--- config.mk ---
export PLATFORM = asap7
export DESIGN_NAME = write_back_arbiter
export DESIGN_NICKNAME = d
export VERILOG_FILES = /design/src/rtl/wb_pkg.sv /design/src/rtl/wb_fifo.sv /design/src/rtl/write_back_arbiter.sv
export SDC_FILE = /design/constraint.sdc
export NUM_CORES = 1
export LEC_CHECK = 0
export BUFFER_PORTS_ARGS = -buffer_cell BUFx2_ASAP7_75t_R
export CAP_MARGIN = 25
export CORE_MARGIN = 1
export CORE_UTILIZATION = 40
export CORNER = WC
export DETAILED_ROUTE_END_ITERATION = 6
export GPL_ROUTABILITY_DRIVEN = 1
export HOLD_SLACK_MARGIN = 6.0
export PLACE_DENSITY = 0.7
export SLEW_MARGIN = 20
export SYNTH_ARGS = -nofsm -noshare
export SYNTH_HDL_FRONTEND = slang
export SYNTH_SLANG_ARGS = --single-unit
--- constraint.sdc ---
# times in ps, capacitances in fF
create_clock -name clk -period 1945 [get_ports clk]
set_clock_uncertainty 5 [all_clocks]
set_input_delay 97.25 -clock clk [delete_from_list [all_inputs] [get_ports clk]]
set_output_delay 97.25 -clock clk [all_outputs]
set_load 0.5 [all_outputs]
--- src/rtl/wb_pkg.sv ---
// Shared types for the write-back stage: the buffered result entry and the
// round-robin pointer advance used by both register-file arbiters.
package wb_pkg;

  localparam int WB_REG_W   = 32;
  localparam int WB_RADDR_W = 5;

  typedef struct packed {
    logic                  fpr;
    logic [WB_RADDR_W-1:0] rd;
    logic [WB_REG_W-1:0]   data;
  } wb_entry_t;

  // Pointer moves one past the winner so the winner has lowest priority next.
  function automatic int rr_next(input int winner, input int num);
    return (winner + 1 >= num) ? 0 : winner + 1;
  endfunction

endpackage

--- src/rtl/wb_fifo.sv ---
// Per-source result FIFO; pointers carry an extra wrap bit so that full and empty
// are told apart without a separate flag.
module wb_fifo
  import wb_pkg::*;
#(
  parameter int DEPTH = 4
) (
  input  logic                     clk,
  input  logic                     rst,
  input  logic                     push,
  input  wb_entry_t                push_entry,
  input  logic                     pop,
  output wb_entry_t                head,
  output logic [$clog2(DEPTH):0]   count,
  output logic                     full
);

  localparam int AW = $clog2(DEPTH);

  wb_entry_t     mem [DEPTH];
  logic [AW:0]   wr_ptr;
  logic [AW:0]   rd_ptr;

  // NOTE: storage is not reset; the pointers alone decide which entries are valid.
  always_ff @(posedge clk) begin
    if (push) mem[wr_ptr[AW-1:0]] <= push_entry;
  end

  // NOTE: registers use <= so every flop samples values from before the edge.
  always_ff @(posedge clk or posedge rst) begin
    if (rst) begin
      wr_ptr <= '0;
      rd_ptr <= '0;
    end else begin
      if (push) wr_ptr <= wr_ptr + (AW+1)'(1);
      if (pop)  rd_ptr <= rd_ptr + (AW+1)'(1);
    end
  end

  assign head  = mem[rd_ptr[AW-1:0]];
  assign count = wr_ptr - rd_ptr;
  assign full  = (wr_ptr[AW-1:0] == rd_ptr[AW-1:0]) && (wr_ptr[AW] != rd_ptr[AW]);

endmodule

--- src/rtl/write_back_arbiter.sv ---
// Multi-source write-back: per-source FIFOs feeding independent GPR and FPR
// round-robin arbiters. Optional WB_BYPASS_EN lets an entry skip an empty FIFO.
module write_back_arbiter
  import wb_pkg::*;
#(
  parameter int NUM_SRC     = 3,
  parameter int QUEUE_DEPTH = 4,
  parameter int REG_W       = WB_REG_W,
  parameter int RADDR_W     = WB_RADDR_W
) (
  input  logic                       clk,
  input  logic                       rst,
  input  logic [NUM_SRC-1:0]         src_valid,
  output logic [NUM_SRC-1:0]         src_ready,
  input  logic [NUM_SRC-1:0]         src_fpr,
  input  logic [NUM_SRC*RADDR_W-1:0] src_rd,
  input  logic [NUM_SRC*REG_W-1:0]   src_data,
  output logic                       gpr_we,
  output logic [RADDR_W-1:0]         gpr_waddr,
  output logic [REG_W-1:0]           gpr_wdata,
  output logic                       fpr_we,
  output logic [RADDR_W-1:0]         fpr_waddr,
  output logic [REG_W-1:0]           fpr_wdata,
  output logic                       wb_idle
);

  localparam int PTR_W = (NUM_SRC > 1) ? $clog2(NUM_SRC) : 1;
  localparam int CNT_W = $clog2(QUEUE_DEPTH) + 1;

  wb_entry_t          in_entry   [NUM_SRC];
  wb_entry_t          head       [NUM_SRC];
  wb_entry_t          cand_entry [NUM_SRC];
  logic [CNT_W-1:0]   count      [NUM_SRC];
  logic [NUM_SRC-1:0] full, empty, accept, push, pop, cand_vld;
  logic [NUM_SRC-1:0] gpr_grant, fpr_grant;
  logic               ready_en;
  logic [PTR_W-1:0]   gptr, fptr, gpr_win, fpr_win;
  logic               gpr_any, fpr_any;

  for (genvar i = 0; i < NUM_SRC; i++) begin : g_src
    assign in_entry[i] = '{fpr:  src_fpr[i],
                           rd:   src_rd[i*RADDR_W +: RADDR_W],
                           data: src_data[i*REG_W +: REG_W]};

    wb_fifo #(.DEPTH(QUEUE_DEPTH)) u_fifo (
      .clk        (clk),
      .rst        (rst),
      .push       (push[i]),
      .push_entry (in_entry[i]),
      .pop        (pop[i]),
      .head       (head[i]),
      .count      (count[i]),
      .full       (full[i])
    );

    assign empty[i]     = (count[i] == '0);
    // Ready comes from registered state only, so a full FIFO never push-pops.
    assign src_ready[i] = ready_en & ~full[i];
    assign accept[i]    = src_valid[i] & src_ready[i];

`ifdef WB_BYPASS_EN
    assign cand_vld[i]   = ~empty[i] | accept[i];
    assign cand_entry[i] = empty[i] ? in_entry[i] : head[i];
    assign push[i]       = accept[i] & ~(empty[i] & (gpr_grant[i] | fpr_grant[i]));
    assign pop[i]        = ~empty[i] & (gpr_grant[i] | fpr_grant[i]);
`else
    assign cand_vld[i]   = ~empty[i];
    assign cand_entry[i] = head[i];
    assign push[i]       = accept[i];
    assign pop[i]        = gpr_grant[i] | fpr_grant[i];
`endif
  end

  // NOTE: every output gets a default first so no path through here infers a latch.
  always_comb begin
    int gi, fi;
    gi        = 0;
    fi        = 0;
    gpr_grant = '0;
    fpr_grant = '0;
    gpr_any   = 1'b0;
    fpr_any   = 1'b0;
    gpr_win   = '0;
    fpr_win   = '0;
    for (int k = 0; k < NUM_SRC; k++) begin
      gi = (int'(gptr) + k) % NUM_SRC;
      fi = (int'(fptr) + k) % NUM_SRC;
      if (!gpr_any && cand_vld[gi] && !cand_entry[gi].fpr) begin
        gpr_any       = 1'b1;
        gpr_win       = PTR_W'(gi);
        gpr_grant[gi] = 1'b1;
      end
      if (!fpr_any && cand_vld[fi] && cand_entry[fi].fpr) begin
        fpr_any       = 1'b1;
        fpr_win       = PTR_W'(fi);
        fpr_grant[fi] = 1'b1;
      end
    end
  end

  always_ff @(posedge clk or posedge rst) begin
    if (rst) begin
      ready_en  <= 1'b0;
      gptr      <= '0;
      fptr      <= '0;
      gpr_we    <= 1'b0;
      gpr_waddr <= '0;
      gpr_wdata <= '0;
      fpr_we    <= 1'b0;
      fpr_waddr <= '0;
      fpr_wdata <= '0;
    end else begin
      ready_en <= 1'b1;
      gpr_we   <= 1'b0;
      fpr_we   <= 1'b0;
      if (gpr_any) begin
        gptr <= PTR_W'(rr_next(int'(gpr_win), NUM_SRC));
        // Writes to r0 are consumed silently; the address/data outputs hold.
        if (cand_entry[gpr_win].rd != '0) begin
          gpr_we    <= 1'b1;
          gpr_waddr <= cand_entry[gpr_win].rd;
          gpr_wdata <= cand_entry[gpr_win].data;
        end
      end
      if (fpr_any) begin
        fptr      <= PTR_W'(rr_next(int'(fpr_win), NUM_SRC));
        fpr_we    <= 1'b1;
        fpr_waddr <= cand_entry[fpr_win].rd;
        fpr_wdata <= cand_entry[fpr_win].data;
      end
    end
  end

  assign wb_idle = (&empty) & ~gpr_we & ~fpr_we;

endmodule

Word level (Yosys, flattened, before mapping)
Memory sizes are Yosys's and may differ from the RTL's. Cells that the tools add are included.

Output and inout bits: 80. Bits in registers: 99. Bits of input ports: 119. Logic and storage cells: 213. Memories: 3. Memory bits (writable): 456.

Memories: g_src[0].u_fifo.mem (words 4, bits a word 38, read ports 1, clocked after Yosys merged registers in 0, wr ports 1, RTL line wb_fifo.sv:20) `wb_entry_t mem [DEPTH];`; g_src[1].u_fifo.mem (words 4, bits a word 38, read ports 1, clocked after Yosys merged registers in 0, wr ports 1, RTL line wb_fifo.sv:20); g_src[2].u_fifo.mem (words 4, bits a word 38, read ports 1, clocked after Yosys merged registers in 0, wr ports 1, RTL line wb_fifo.sv:20).

Divide/modulo/power cells: 6. Multiplexer cells: 83. Magnitude comparators: 22. $add $sub $neg: 15. Reduce and logical (&&, ||, !) cells: 32. Eq/ne operators: 6. Bitwise gates (word level): 31.

Operators by type and width (number): $bmux 38 s2 (8); $mux 38 (12); $ge 32x1->1 const B (6); $ge 32x3->1 const B (6); $lt 32x4->1 const B (6); $not 32->32 (6); $mux 37 (4); $mod 32x3->32 const B (4); $mod 3x3->32 const B (2); $mux 1 (33); $logic_and 1x1->1 (19); $add 3x1->3 const B (6); $mux 3 (6); $mux 2 (8); $add 2x1->3 const B (4); $bmux 1 s2 (6); $demux 1 s2 (6); $or 3x3->3 (4); $logic_not 3->1 (3); $sub 3x3->3 (3); $and 1x1->1 (8); $not 1->1 (8); $logic_not 1->1 (7); $add 2x2->3 const B (2); 9 further kinds (18).

Depth between registers and ports, before layout
Gate-level depths: netlist of the first run.

Depth after elaboration: 23. Gate-level depth with buffers: 17. Depth with buffers taken out: 11.

Hierarchy
Synthesis of the first run repeated with hierarchy kept, for this count alone.

Cells, all modules: 3412. Area total of the unflattened synthesis: 424.016 µm².

By module, submodules not included: wb_fifo at g_src[1].u_fifo ... (instances 2, area each 109.452 µm², sequential area each 46.598 µm², cells an instance 876); wb_fifo at g_src[0].u_fifo (instances 1, area each 109.437 µm², sequential area each 46.598 µm², cells an instance 876); write_back_arbiter (instances 1, area each 95.674 µm², sequential area each 30.705 µm², cells an instance 784).

Worst setup path after synthesis of the first run
No wires, ideal clock.

Path kind: register to register. Start: reg g_src[0].u_fifo.rd_ptr[1]. End: reg gpr_waddr[4]. Period minus slack after synthesis: 791.9 ps. Path buffers: 5. Data arrival time: 749.0 ps. Setup time: 37.9 ps. Stages on the path, launching flop included: 17. Data required time: 1902.1 ps. Setup slack: 1153.1 ps. Path through: DFFASRHQNx1 -> INVx1 -> AOI211x1 -> OR3x1 -> AO32x1 -> BUFx6f -> OA211x2 -> AO32x1 -> BUFx3 -> NOR2x2 -> BUFx6f -> AO31x2 -> NOR3x2 -> AO21x1 -> BUFx6f -> BUFx12f -> AOI21x1.

Cells in the longest elaborated chain, start to end: 22. Elaborated cells on any way between the ends: 44. Classes of those cells: add/sub: 1; mux: 27; bitwise: 2; reduce/logical: 13; memory: 1.

RTL lines: start, declared (RTL line wb_fifo.sv:22) `logic [AW:0] rd_ptr;`; start signal, assigned (RTL line wb_fifo.sv:36) `if (pop) rd_ptr <= rd_ptr + (AW+1)'(1);`; $sub 3x3->3 (RTL line wb_fifo.sv:41) `assign count = wr_ptr - rd_ptr;`; $logic_not 3->1 (RTL line write_back_arbiter.sv:56) `assign empty[i] = (count[i] == '0);`; $not 1->1 (RTL line write_back_arbiter.sv:67) `assign cand_vld[i] = ~empty[i];`; $bmux 1 s2 (RTL line write_back_arbiter.sv:88) `if (!gpr_any && cand_vld[gi] && !cand_entry[gi].fpr) begin`; $mux 1 (not written as such) (2 in a row) (RTL line write_back_arbiter.sv:88); $logic_and 1x1->1 (RTL line write_back_arbiter.sv:88); $mux 1 (RTL line write_back_arbiter.sv:88); $logic_not 1->1 (RTL line write_back_arbiter.sv:88); (+3 left out); $logic_not 1->1 (RTL line write_back_arbiter.sv:88); $logic_and 1x1->1 (2 in a row) (RTL line write_back_arbiter.sv:88); $mux 2 (RTL line write_back_arbiter.sv:88); $not 2->3 (not written as such) (RTL line write_back_arbiter.sv:119, write_back_arbiter.sv:121); $bmux 38 s2 (RTL line write_back_arbiter.sv:119, write_back_arbiter.sv:121); $mux 37 (2 in a row); $reduce_bool 5->1 (RTL line write_back_arbiter.sv:119) `if (cand_entry[gpr_win].rd != '0) begin`; $reduce_and 2->1 (no line); end signal, assigned (RTL line write_back_arbiter.sv:121) `gpr_waddr <= cand_entry[gpr_win].rd;`; end, declared (RTL line write_back_arbiter.sv:19) `output logic [RADDR_W-1:0] gpr_waddr,`.

Parallel ways exist; a longest one is shown, timed or not. The select of a mux whose other input is x is not followed. A chain may end at the register's enable or synchronous reset.

Worst setup path after layout of the first run
Start: reg g_src[2].u_fifo.rd_ptr[0]. End: reg gpr_wdata[20].

Cells in the longest elaborated chain, start to end: 22. Elaborated cells on any way between the ends: 44. Classes of those cells: add/sub: 1; mux: 27; bitwise: 2; reduce/logical: 13; memory: 1.

RTL lines: start, declared (RTL line wb_fifo.sv:22); start signal, assigned (RTL line wb_fifo.sv:36); $sub 3x3->3 (RTL line wb_fifo.sv:41); $logic_not 3->1 (RTL line write_back_arbiter.sv:56); $not 1->1 (RTL line write_back_arbiter.sv:67); $bmux 1 s2 (RTL line write_back_arbiter.sv:88); $mux 1 (not written as such) (2 in a row) (RTL line write_back_arbiter.sv:88); $logic_and 1x1->1 (RTL line write_back_arbiter.sv:88); $mux 1 (RTL line write_back_arbiter.sv:88); $logic_not 1->1 (RTL line write_back_arbiter.sv:88); (+3 left out); $logic_not 1->1 (RTL line write_back_arbiter.sv:88); $logic_and 1x1->1 (2 in a row) (RTL line write_back_arbiter.sv:88); $mux 2 (RTL line write_back_arbiter.sv:88); $not 2->3 (not written as such) (RTL line write_back_arbiter.sv:119, write_back_arbiter.sv:122); $bmux 38 s2 (RTL line write_back_arbiter.sv:119, write_back_arbiter.sv:122); $mux 37 (not written as such) (2 in a row) (RTL line write_back_arbiter.sv:122) `gpr_wdata <= cand_entry[gpr_win].data;`; $reduce_bool 5->1 (RTL line write_back_arbiter.sv:119); $reduce_and 2->1 (no line); end signal, assigned (RTL line write_back_arbiter.sv:122); end, declared (RTL line write_back_arbiter.sv:20) `output logic [REG_W-1:0] gpr_wdata,`.

Parallel ways exist; a longest one is shown, timed or not. The select of a mux whose other input is x is not followed.

==> results of run 1 <==
==> Yosys cell counts, types with 74 or more instances <==
library cell	count
DFFHQNx1_ASAP7_75t_R	456
OA211x2_ASAP7_75t_R	149
OAI21x1_ASAP7_75t_R	82
AOI21x1_ASAP7_75t_R	74
INVx1_ASAP7_75t_R	171
AO21x1_ASAP7_75t_R	715
BUFx2_ASAP7_75t_R	216
OR2x2_ASAP7_75t_R	119
NAND2x1_ASAP7_75t_R	135
DFFASRHQNx1_ASAP7_75t_R	99
NOR2x1_ASAP7_75t_R	561
AND2x2_ASAP7_75t_R	105
==> path summary, 6_finish.rpt <==
kind,endpoint,slack [ps],depth (start not counted)
min reg2reg,fpr_wdata[16],77,1
max reg2reg,gpr_wdata[20],802,13
max in group asynchronous,gpr_wdata[15],1702,5
min,g_src[1].u_fifo.wr_ptr[0],22,4
max,gpr_wdata[20],802,13
min in group clk,g_src[2].u_fifo.wr_ptr[0],26,3
==> worst min-delay path, stage by stage <==
cell	delay, ps
BUFx2_ASAP7_75t_R	23
BUFx2_ASAP7_75t_R	26
BUFx2_ASAP7_75t_R	30
INVx4_ASAP7_75t_R	44
==> cell type report <==
cell class	count	area (um2)	share of cell area
Inverter	173	7.77	0.0175
Tie cell	100	4.37	0.00985
Sequential cell	555	170	0.384
Clock buffer	48	13.0	0.0292
Timing Repair Buffer	488	39.8	0.0895
Clock inverter	10	1.69	0.00381
Tap cell	291	8.49	0.0191
Multi-Input combinational cell	2094	199	0.447
==> logic make-up (layout without fill, tap and decap cells) <==
group,count (synthesis),count (layout)
compound gates,1109,1109
simple gates,959,959
flops,555,555
buf+inv,406,719
xor+xnor,26,26
other cells,1,100
==> metrics by stage <==
step,worst slack (ps),hold WS (ps),std cells
global placement,838,78.7,3447
global route,773,16.7,3759
floorplan,1153,75.7,3155
finish,802,21.7,3759
detailed placement,825,79.0,3449
CTS,816,6.58,3740
==> per-layer routing <==
metal	share of wire	up-vias	wire length, um	track usage
M1	-	10806	-	-
M2	0.41	14912	3660	0.233
M3	0.47	1391	4240	0.188
M4	0.088	206	786	0.0195
M5	0.029	2	262	0.0190
M6	0.00033	0	3	0
M7	0	-	0	0
==> timing repair <==
item / 4_1_cts / 5_1_grt
setup buffers: 0 / 0
endpoints found under the hold margin: 486 / 11
hold buffers: 233 / 4
==> sequential cells by signal, indices dropped and copies added, names as in the netlist <==
| register | cells |
|---|---|
| fpr_waddr | 5 |
| fpr_wdata | 32 |
| fpr_we | 1 |
| fptr | 2 |
| g_src.u_fifo.mem | 456 |
| g_src.u_fifo.rd_ptr | 9 |
| g_src.u_fifo.wr_ptr | 9 |
| gpr_waddr | 5 |
| gpr_wdata | 32 |
| gpr_we | 1 |
| gptr | 2 |
| ready_en | 1 |
==> run summary, run 1 <==
Crit path arrival time: 1251 ps
DR DRC count: 0
drt first pass iters: 4
share of async-settable or async-resettable flops after synthesis: 0.178
Compound-Gate Fraction of Synth Area: 0.278
number of endpoints with negative hold slack in the final report: 0
xor-xnor portion of the synthesized cell area: 0.0107
RSZ-0062 raised after global routing: false
clock root cell: BUFx8_ASAP7_75t_R
cell family contributing the most delay on the critical path: compound AO/OA/AOI/OAI gates
critical path class: reg -> reg
critical path's slowest cell: DFFASRHQNx1_ASAP7_75t_R
area share of and/or/nand/nor cells after synthesis: 0.214
CTS H-tree depth: 1
Total Routed Length: 8960 um
total of cells resized after clock tree synthesis: 0
buffer levels on the longest clock path: 3
number of synthesized register bits: 555
Primary FF master, synth: DFFHQNx1_ASAP7_75t_R
first-pass GRT wire length: 13500 um
Setup TNS Final: 0 ps
combinational family with the most area after synthesis: compound AO/OA/AOI/OAI gates
antenna fix cells: 0
Tightest Pin Transition: 262 ps
die footprint: 0.00112 mm2
worst min path class: in -> async
maximum clock frequency: 875 MHz
Final Cell Area: 444 um2
Placer Congestion: 0.599
distinct cell type count after synthesis: 42
count of buffers from port buffering: 198
count of fill cells added during filler insertion: 4907
number of core rows: 116
commonest cells after routing, fill and taps aside: 714 x AO21x1_ASAP7_75t_R, 561 x NOR2x1_ASAP7_75t_R, 456 x DFFHQNx1_ASAP7_75t_R
synth-to-layout area growth: 12.5%
number of clock buffers inserted by TritonCTS: 31
clock latency on the worst-skew pair: 154 ps
height of the die: 33.4 um
instance area at placement: 408 um2
via count of the first global-routing pass: 24108
leading cell type in the layout, fill and taps excluded: AO21x1_ASAP7_75t_R
status: completed
total number of nets in the final design: 3562
number of buffer and inverter stages on the critical path: 2
data required time at the worst endpoint: 2052 ps
adder-cell area share of the yosys netlist: 0
Final Critical Period: 1143 ps
relative slew slack: 0.181
number of clock sinks: 555
average vias per placed instance: 7.27
count of mapped cells out of synthesis: 3056
most used cell along the critical path: AO32x1_ASAP7_75t_R
Startpoint Class: flip-flop
Slew Viols, Final: 0
sequential fraction of the synthesis area: 0.432
Starting DRT DRC Count: 691
largest fanout of any net on the critical path: 33
ports placed on the boundary: 199
CTS tree: built
Starting Density: 0.402
r2r startpoint: g_src[2].u_fifo.rd_ptr[0]
pin count of the biggest net entering global routing: 84
max capacitance violation total: 0
Worst Setup End Kind: flip-flop
Critical path origin: g_src[2].u_fifo.rd_ptr[0]
final core area utilization: 0.452
area of the placeable core: 983 um2
post-CTS clock slew at the launch and capture registers of the worst setup and hold paths: 25 ps
final setup fails: 0
HPWL after detailed placement: 6110 um
number of warnings issued by yosys: 1
via count: 27317
Cell Area, Synth: 395 um2
Critical Path Max Stage Delay: 136 ps
Synth Area per Inst: 0.129 um2
Tot GR Track Use: 0.0941
antenna-violating nets left: 0
post-synth top area share: 0.337
share of post-route cells with drive strength above 1: 0.295
leftover overflow at the end of global routing: 0
CP Cell Sequence: BUFx3 -> XNOR2x2 -> AND3x2 -> AO221x1 -> AO32x1 -> OA211x2 -> AO32x1 -> NOR2x2 -> AO31x2 -> NOR3x2 -> AO21x2 -> BUFx2 -> AOI21x1
routed length per placed instance: 2.38 um
die width: 33.4 um
cell type with the largest total area after synthesis: DFFHQNx1_ASAP7_75t_R
fin crit share: 0.588
cell types with the largest area share after synthesis: DFFHQNx1_ASAP7_75t_R 34%, AO21x1_ASAP7_75t_R 16%, NOR2x1_ASAP7_75t_R 12%
Power of run 1 is left out: the tool's default activity adds up to more than one toggle a clock period on the data nets, which glitch-free logic cannot reach.
==> run 2: changes to the inputs <==
Settings changed: ABC_AREA set to 1, PLACE_DENSITY 0.7 to 0.72.
Clock period 1945 ps to 970 ps, I/O delays scaled along.
==> run summary, run 2 <==
number of synthesized register bits: 555 (unchanged)
total number of nets in the final design: 3911 (was 3562)
antenna-violating nets left: 0 (unchanged)
worst min path class: in -> async (unchanged)
die footprint: 0.00114 mm2 (was 0.00112 mm2)
leading cell type in the layout, fill and taps excluded: BUFx2_ASAP7_75t_R (was AO21x1_ASAP7_75t_R)
post-synth top area share: 0.328 (was 0.337)
CTS tree: built (unchanged)
sequential fraction of the synthesis area: 0.421 (was 0.432)
share of async-settable or async-resettable flops after synthesis: 0.178 (unchanged)
die width: 33.8 um (was 33.4 um)
cell types with the largest area share after synthesis: DFFHQNx1_ASAP7_75t_R 33%, AO21x1_ASAP7_75t_R 14%, NOR2x1_ASAP7_75t_R 11% (was DFFHQNx1_ASAP7_75t_R 34%, AO21x1_ASAP7_75t_R 16%, NOR2x1_ASAP7_75t_R 12%)
number of clock buffers inserted by TritonCTS: 34 (was 31)
buffer levels on the longest clock path: 3 (unchanged)
DR DRC count: 0 (unchanged)
average vias per placed instance: 6.96 (was 7.27)
CTS H-tree depth: 2 (was 1)
drt first pass iters: 4 (unchanged)
maximum clock frequency: 1080 MHz (was 875 MHz)
number of endpoints with negative hold slack in the final report: 0 (unchanged)
Total Routed Length: 9420 um (was 8960 um)
fin crit share: 0.958 (was 0.588)
relative slew slack: 0.174 (was 0.181)
routed length per placed instance: 2.29 um (was 2.38 um)
cell type with the largest total area after synthesis: DFFHQNx1_ASAP7_75t_R (unchanged)
Post-synth top cells: 668 x AO21x1_ASAP7_75t_R, 507 x NOR2x1_ASAP7_75t_R, 456 x DFFHQNx1_ASAP7_75t_R, 413 x INVx1_ASAP7_75t_R, 188 x AOI21x1_ASAP7_75t_R (was 715 x AO21x1_ASAP7_75t_R, 561 x NOR2x1_ASAP7_75t_R, 456 x DFFHQNx1_ASAP7_75t_R, 216 x BUFx2_ASAP7_75t_R, 171 x INVx1_ASAP7_75t_R)
Primary FF master, synth: DFFHQNx1_ASAP7_75t_R (unchanged)
most common cell in the netlist: AO21x1_ASAP7_75t_R (unchanged)
count of mapped cells out of synthesis: 3149 (was 3056)
M2 WL: 3630 um (was 3660 um)
Cell Area, Synth: 405 um2 (was 395 um2)
post-layout worst setup margin: 41.2 ps (was 802 ps)
Placer Congestion: 0.587 (was 0.599)
RSZ-0062 raised after global routing: false (unchanged)
area of the placeable core: 0.00100 mm2 (was 983 um2)
post-CTS clock slew at the launch and capture registers of the worst setup and hold paths: 23 ps (was 25 ps)
number of core rows: 117 (was 116)
final setup fails: 0 (unchanged)
uppermost signal routing layer after detailed routing: M5 (was M6)
HPWL after detailed placement: 6470 um (was 6110 um)
status: completed (unchanged)
antenna fix cells: 0 (unchanged)
via count: 28601 (was 27317)
Worst Setup End Kind: flip-flop (unchanged)
pin count of the biggest net entering global routing: 78 (was 84)
max capacitance violation total: 0 (unchanged)
distinct cell type count after synthesis: 41 (was 42)
count of buffers from port buffering: 198 (unchanged)
capturing point of the worst reg2reg path: gpr_wdata[25] (was gpr_wdata[20])
height of the die: 33.8 um (was 33.4 um)
final core area utilization: 0.468 (was 0.452)
clock latency on the worst-skew pair: 137 ps (was 154 ps)
Detail Route M3 WL: 4510 um (was 4240 um)
number of clock sinks: 555 (unchanged)
minimum setup slack after placement: 43.1 ps (was 825 ps)
Startpoint Class: flip-flop (unchanged)
Slew Viols, Final: 0 (unchanged)
Setup TNS Final: 0 ps (unchanged)
commonest cells after routing, fill and taps aside: 699 x BUFx2_ASAP7_75t_R, 667 x AO21x1_ASAP7_75t_R, 507 x NOR2x1_ASAP7_75t_R (was 714 x AO21x1_ASAP7_75t_R, 561 x NOR2x1_ASAP7_75t_R, 456 x DFFHQNx1_ASAP7_75t_R)
Tightest Pin Transition: 264 ps (was 262 ps)
synth-to-layout area growth: 16.0% (was 12.5%)
r2r startpoint: g_src[2].u_fifo.rd_ptr[0] (unchanged)
data required time at the worst endpoint: 1063 ps (was 2052 ps)
wire length on M4: 1000 um (was 786 um)
r2r worst-path depth: 19 (was 13)
Starting Density: 0.403 (was 0.402)
reg2reg setup slack: 41 ps (was 802 ps)
first-pass GRT wire length: 14400 um (was 13500 um)
Tot GR Track Use: 0.0974 (was 0.0941)
Starting DRT DRC Count: 622 (was 691)
largest fanout of any net on the critical path: 46 (was 33)
ports placed on the boundary: 199 (unchanged)
leftover overflow at the end of global routing: 0 (unchanged)
via count of the first global-routing pass: 26059 (was 24108)
critical path class: reg -> reg (unchanged)
Crit path arrival time: 1022 ps (was 1251 ps)
number of warnings issued by yosys: 1 (unchanged)
Final Critical Period: 929 ps (was 1143 ps)
clock root cell: BUFx8_ASAP7_75t_R (unchanged)
Synth Area per Inst: 0.129 um2 (about the same)
Largest register FFs: 456 (unchanged)
share of post-route cells with drive strength above 1: 0.276 (was 0.295)
-- run 2: cell types whose count changed in the layout (fill, tap and decap cells not counted), moves of 47 or more --
cell / delta
NAND2x1_ASAP7_75t_R: -82
AO221x1_ASAP7_75t_R: +76
AOI21x1_ASAP7_75t_R: +114
OA211x2_ASAP7_75t_R: -148
NAND2x2_ASAP7_75t_R: +94
OR2x2_ASAP7_75t_R: -117
NOR2x1_ASAP7_75t_R: -54
INVx1_ASAP7_75t_R: +244
AO21x1_ASAP7_75t_R: -47
BUFx2_ASAP7_75t_R: +247
-- run 2: routing by layer --
metal  global-route usage  vias to the layer above
M3                  0.196                     1520
M7                      0                        -
M5                 0.0200                        0
M2                  0.235                    15505
M1                      -                    11390
M4                 0.0244                      186
M6                      0                        0
-- run 2: kinds of logic (layout without fill, tap and decap cells) --
logic type,count (synthesis),in the layout,share of synthesized area
other,1,100,0.000108
AOI/OAI and AO/OA,1110,1110,0.278
buffers and inverters,649,1218,0.0935
DFF,555,555,0.421
and+or+nand+nor,813,813,0.199
xor gates and xnor gates,21,21,0.00842
-- run 2: worst max-delay path, stage by stage (launching register included) --
cell                     delay [ps]
DFFASRHQNx1_ASAP7_75t_R         127
INVx3_ASAP7_75t_R                58
NOR2x1_ASAP7_75t_R               35
NAND2x1_ASAP7_75t_R              35
NAND2x2_ASAP7_75t_R              26
NOR2x2_ASAP7_75t_R               27
NOR2x1_ASAP7_75t_R               26
AOI21x1_ASAP7_75t_R              33
NAND2x2_ASAP7_75t_R              35
AND2x4_ASAP7_75t_R               38
NOR2x1_ASAP7_75t_R               17
OAI21x1_ASAP7_75t_R              25
BUFx5_ASAP7_75t_R                79
AND2x2_ASAP7_75t_R               56
AOI21x1_ASAP7_75t_R              28
NAND2x1_ASAP7_75t_R              22
OAI21x1_ASAP7_75t_R              26
BUFx4_ASAP7_75t_R                95
NAND2x1_ASAP7_75t_R              46
NAND2x2_ASAP7_75t_R              27
-- run 2: worst max path at each step --
stage	to	slack, ps	start
floorplan	gpr_wdata[25]	236	g_src[2].u_fifo.rd_ptr[0]
global placement	gpr_wdata[25]	52	g_src[2].u_fifo.rd_ptr[0]
detailed placement	gpr_wdata[26]	43	g_src[2].u_fifo.rd_ptr[0]
CTS	gpr_wdata[26]	38	g_src[2].u_fifo.rd_ptr[0]
global route	gpr_wdata[25]	6	g_src[2].u_fifo.rd_ptr[0]
finish	gpr_wdata[25]	41	g_src[2].u_fifo.rd_ptr[0]
-- run 2: layout make-up --
class	instances	area, um2
fillers	5017	535
flip-flops and latches	555	170
multi-input cells	1944	197
clock inverters	13	2.38
well taps	293	8.54
repair buffers	732	56.1
inverters	425	19.0
tie cells	100	4.37
clock buffers	48	12.2
-- run 2: stage by stage --
stage | instance area (um2) | std cells | hold slack [ps]
5_1_grt | 470 | 4110 | 9.68
3_3_place_gp | 419 | 3575 | 88.6
2_1_floorplan | 410 | 3248 | 56.2
6_report | 470 | 4110 | 8.30
3_5_place_dp | 420 | 3578 | 88.5
4_1_cts | 468 | 4102 | 6.34
-- run 2: what timing repair did --
item / in CTS / in global routing
hold buffers: 463 / 0
resized for setup: 0 / 1
endpoints found under the hold margin: 513 / 0
setup buffers: 0 / 0
setup endpoints to repair: 0 / 2
Power of run 2 is left out for the same reason.
==> run 3: changes to the inputs <==
--- a/config.mk
+++ b/config.mk
@@ -7,5 +7,3 @@
 export LEC_CHECK = 0
-export ABC_AREA = 1
 export BUFFER_PORTS_ARGS = -buffer_cell BUFx2_ASAP7_75t_R
-export CAP_MARGIN = 25
 export CORE_MARGIN = 1
--- a/constraint.sdc
+++ b/constraint.sdc
@@ -5,2 +5,2 @@
 set_output_delay 48.5 -clock clk [all_outputs]
-set_load 0.5 [all_outputs]
+set_load 10 [all_outputs]
==> run summary, run 3 (synthesis results as in run 1) <==
via count: 28632 (was 28601)
via count of the first global-routing pass: 25590 (was 26059)
worst-case hold slack: 8.21 ps (was 8.30 ps)
Slew Viols, Final: 0 (unchanged)
share of post-route cells with drive strength above 1: 0.339 (was 0.276)
relative slew slack: 0.235 (was 0.174)
Final Critical Period: 912 ps (was 929 ps)
Tightest Pin Transition: 245 ps (was 264 ps)
M2 WL: 3620 um (was 3630 um)
antenna fix cells: 0 (unchanged)
die footprint: 0.00112 mm2 (was 0.00114 mm2)
pin count of the biggest net entering global routing: 77 (was 78)
max capacitance violation total: 0 (unchanged)
Setup TNS Final: 0 ps (unchanged)
Tot GR Track Use: 0.0968 (was 0.0974)
hold buffers post-CTS: 463 (unchanged)
number of endpoints with negative hold slack in the final report: 0 (unchanged)
Critical path origin: g_src[2].u_fifo.rd_ptr[0] (unchanged)
area of the placeable core: 983 um2 (was 0.00100 mm2)
uppermost signal routing layer after detailed routing: M6 (was M5)
number of clock buffers inserted by TritonCTS: 34 (unchanged)
footprint of the flip-flops and latches: 170 um2 (unchanged)
CTS H-tree depth: 2 (unchanged)
Total Routed Length: 9180 um (was 9420 um)
commonest cells after routing, fill and taps aside: 714 x AO21x1_ASAP7_75t_R, 681 x BUFx2_ASAP7_75t_R, 561 x NOR2x1_ASAP7_75t_R (was 699 x BUFx2_ASAP7_75t_R, 667 x AO21x1_ASAP7_75t_R, 507 x NOR2x1_ASAP7_75t_R)
critical path's slowest cell: BUFx5_ASAP7_75t_R (was DFFASRHQNx1_ASAP7_75t_R)
height of the die: 33.4 um (was 33.8 um)
worst min path class: in -> async (unchanged)
count of buffers from port buffering: 198 (unchanged)
leftover overflow at the end of global routing: 0 (unchanged)
buffer levels on the longest clock path: 3 (unchanged)
CP Cell Sequence: BUFx5 -> INVx2 -> AOI211x1 -> OR3x1 -> AO32x1 -> OA211x2 -> AO32x1 -> NOR2x2 -> BUFx5 -> NOR2x1 -> AO21x1 -> OA211x2 -> AOI21x1 (was INVx3 -> NOR2x1 -> NAND2x1 -> NAND2x2 -> NOR2x2 -> NOR2x1 -> AOI21x1 -> NAND2x2 -> AND2x4 -> NOR2x1 -> OAI21x1 -> BUFx5 -> AND2x2 -> AOI21x1 -> NAND2x1 -> OAI21x1 -> BUFx4 -> NAND2x1 -> NAND2x2)
leading cell type in the layout, fill and taps excluded: AO21x1_ASAP7_75t_R (was BUFx2_ASAP7_75t_R)
clock latency on the worst-skew pair: 133 ps (was 137 ps)
routed length per placed instance: 2.30 um (was 2.29 um)
first-pass GRT wire length: 13900 um (was 14400 um)
average vias per placed instance: 7.17 (was 6.96)
largest fanout of any net on the critical path: 63 (was 46)
Starting DRT DRC Count: 688 (was 622)
ports placed on the boundary: 199 (unchanged)
Detail Route M3 WL: 4540 um (was 4510 um)
wire length on M4: 825 um (was 1000 um)
critical path class: reg -> reg (unchanged)
r2r startpoint: g_src[2].u_fifo.rd_ptr[0] (unchanged)
count of fill cells added during filler insertion: 4977 (was 5017)
final core area utilization: 0.468 (about the same)
HPWL after detailed placement: 6170 um (was 6470 um)
area occupied by multi-input gates: 199 um2 (was 197 um2)
number of clock sinks: 555 (unchanged)
Final Cell Area: 460 um2 (was 470 um2)
Crit path arrival time: 1001 ps (was 1022 ps)
Worst Setup End Kind: flip-flop (unchanged)
maximum clock frequency: 1100 MHz (was 1080 MHz)
CTS tree: built (unchanged)
clock root cell: BUFx8_ASAP7_75t_R (unchanged)
instance area at placement: 409 um2 (was 420 um2)
status: completed (unchanged)
die width: 33.4 um (was 33.8 um)
number of core rows: 116 (was 117)
Starting Density: 0.402 (was 0.403)
total number of nets in the final design: 3794 (was 3911)
number of buffers inserted to repair setup after CTS: 0 (unchanged)
Critical Path Max Stage Delay: 104 ps (was 127 ps)
fin crit share: 0.940 (was 0.958)
post-CTS clock slew at the launch and capture registers of the worst setup and hold paths: 22 ps (was 23 ps)
RSZ-0062 raised after global routing: false (unchanged)
Largest register FFs: 456 (unchanged)
data required time at the worst endpoint: 1059 ps (was 1063 ps)
drt first pass iters: 4 (unchanged)
Placer Congestion: 0.602 (was 0.587)
r2r worst-path depth: 13 (was 19)
DR DRC count: 0 (unchanged)
synth-to-layout area growth: 16.5% (was 16.0%)
final setup fails: 0 (unchanged)
antenna-violating nets left: 0 (unchanged)
Startpoint Class: flip-flop (unchanged)
==> run 3: final cells by class <==
class,count,share of cell area
clock buffers,53,0.0297
clock inverters,9,0.00336
inverters,173,0.0169
multi-input cells,2094,0.432
flip-flops and latches,555,0.371
well taps,291,0.0184
tie cells,100,0.00951
repair buffers,717,0.120
==> run 3: critical path: cells and delay by family (launching register included) <==
family                 cells  cell delay [ps]
AOI/OAI and AO/OA          7              380
buffers and inverters      3              214
DFF                        1               96
and+or+nand+nor            3              147
==> run 3: path summary, 6_finish.rpt <==
kind	slack, ps	to
min in group clk	18	g_src[1].u_fifo.wr_ptr[0]
max in group asynchronous	850	gpr_wdata[3]
worst max-delay path	58	gpr_wdata[15]
worst min-delay path	8	fpr_waddr[1]
worst max register to register	58	gpr_wdata[15]
worst min register to register	79	gpr_wdata[6]
==> run 3: metrics by stage <==
stage | cells | worst slack (ps)
floorplan | 3155 | 178
global placement | 3459 | 84.3
detailed placement | 3459 | 79.1
CTS | 3984 | 74.3
global route | 3992 | 35.4
finish | 3992 | 57.9
==> run 3: per-layer routing <==
metal / track usage / vias to the layer above
M3: 0.200 / 1482
M5: 0.0143 / 4
M2: 0.236 / 15692
M6: 0 / 0
M4: 0.0188 / 182
M1: - / 11272
M7: 0 / -
Power of run 3 is left out for the same reason.
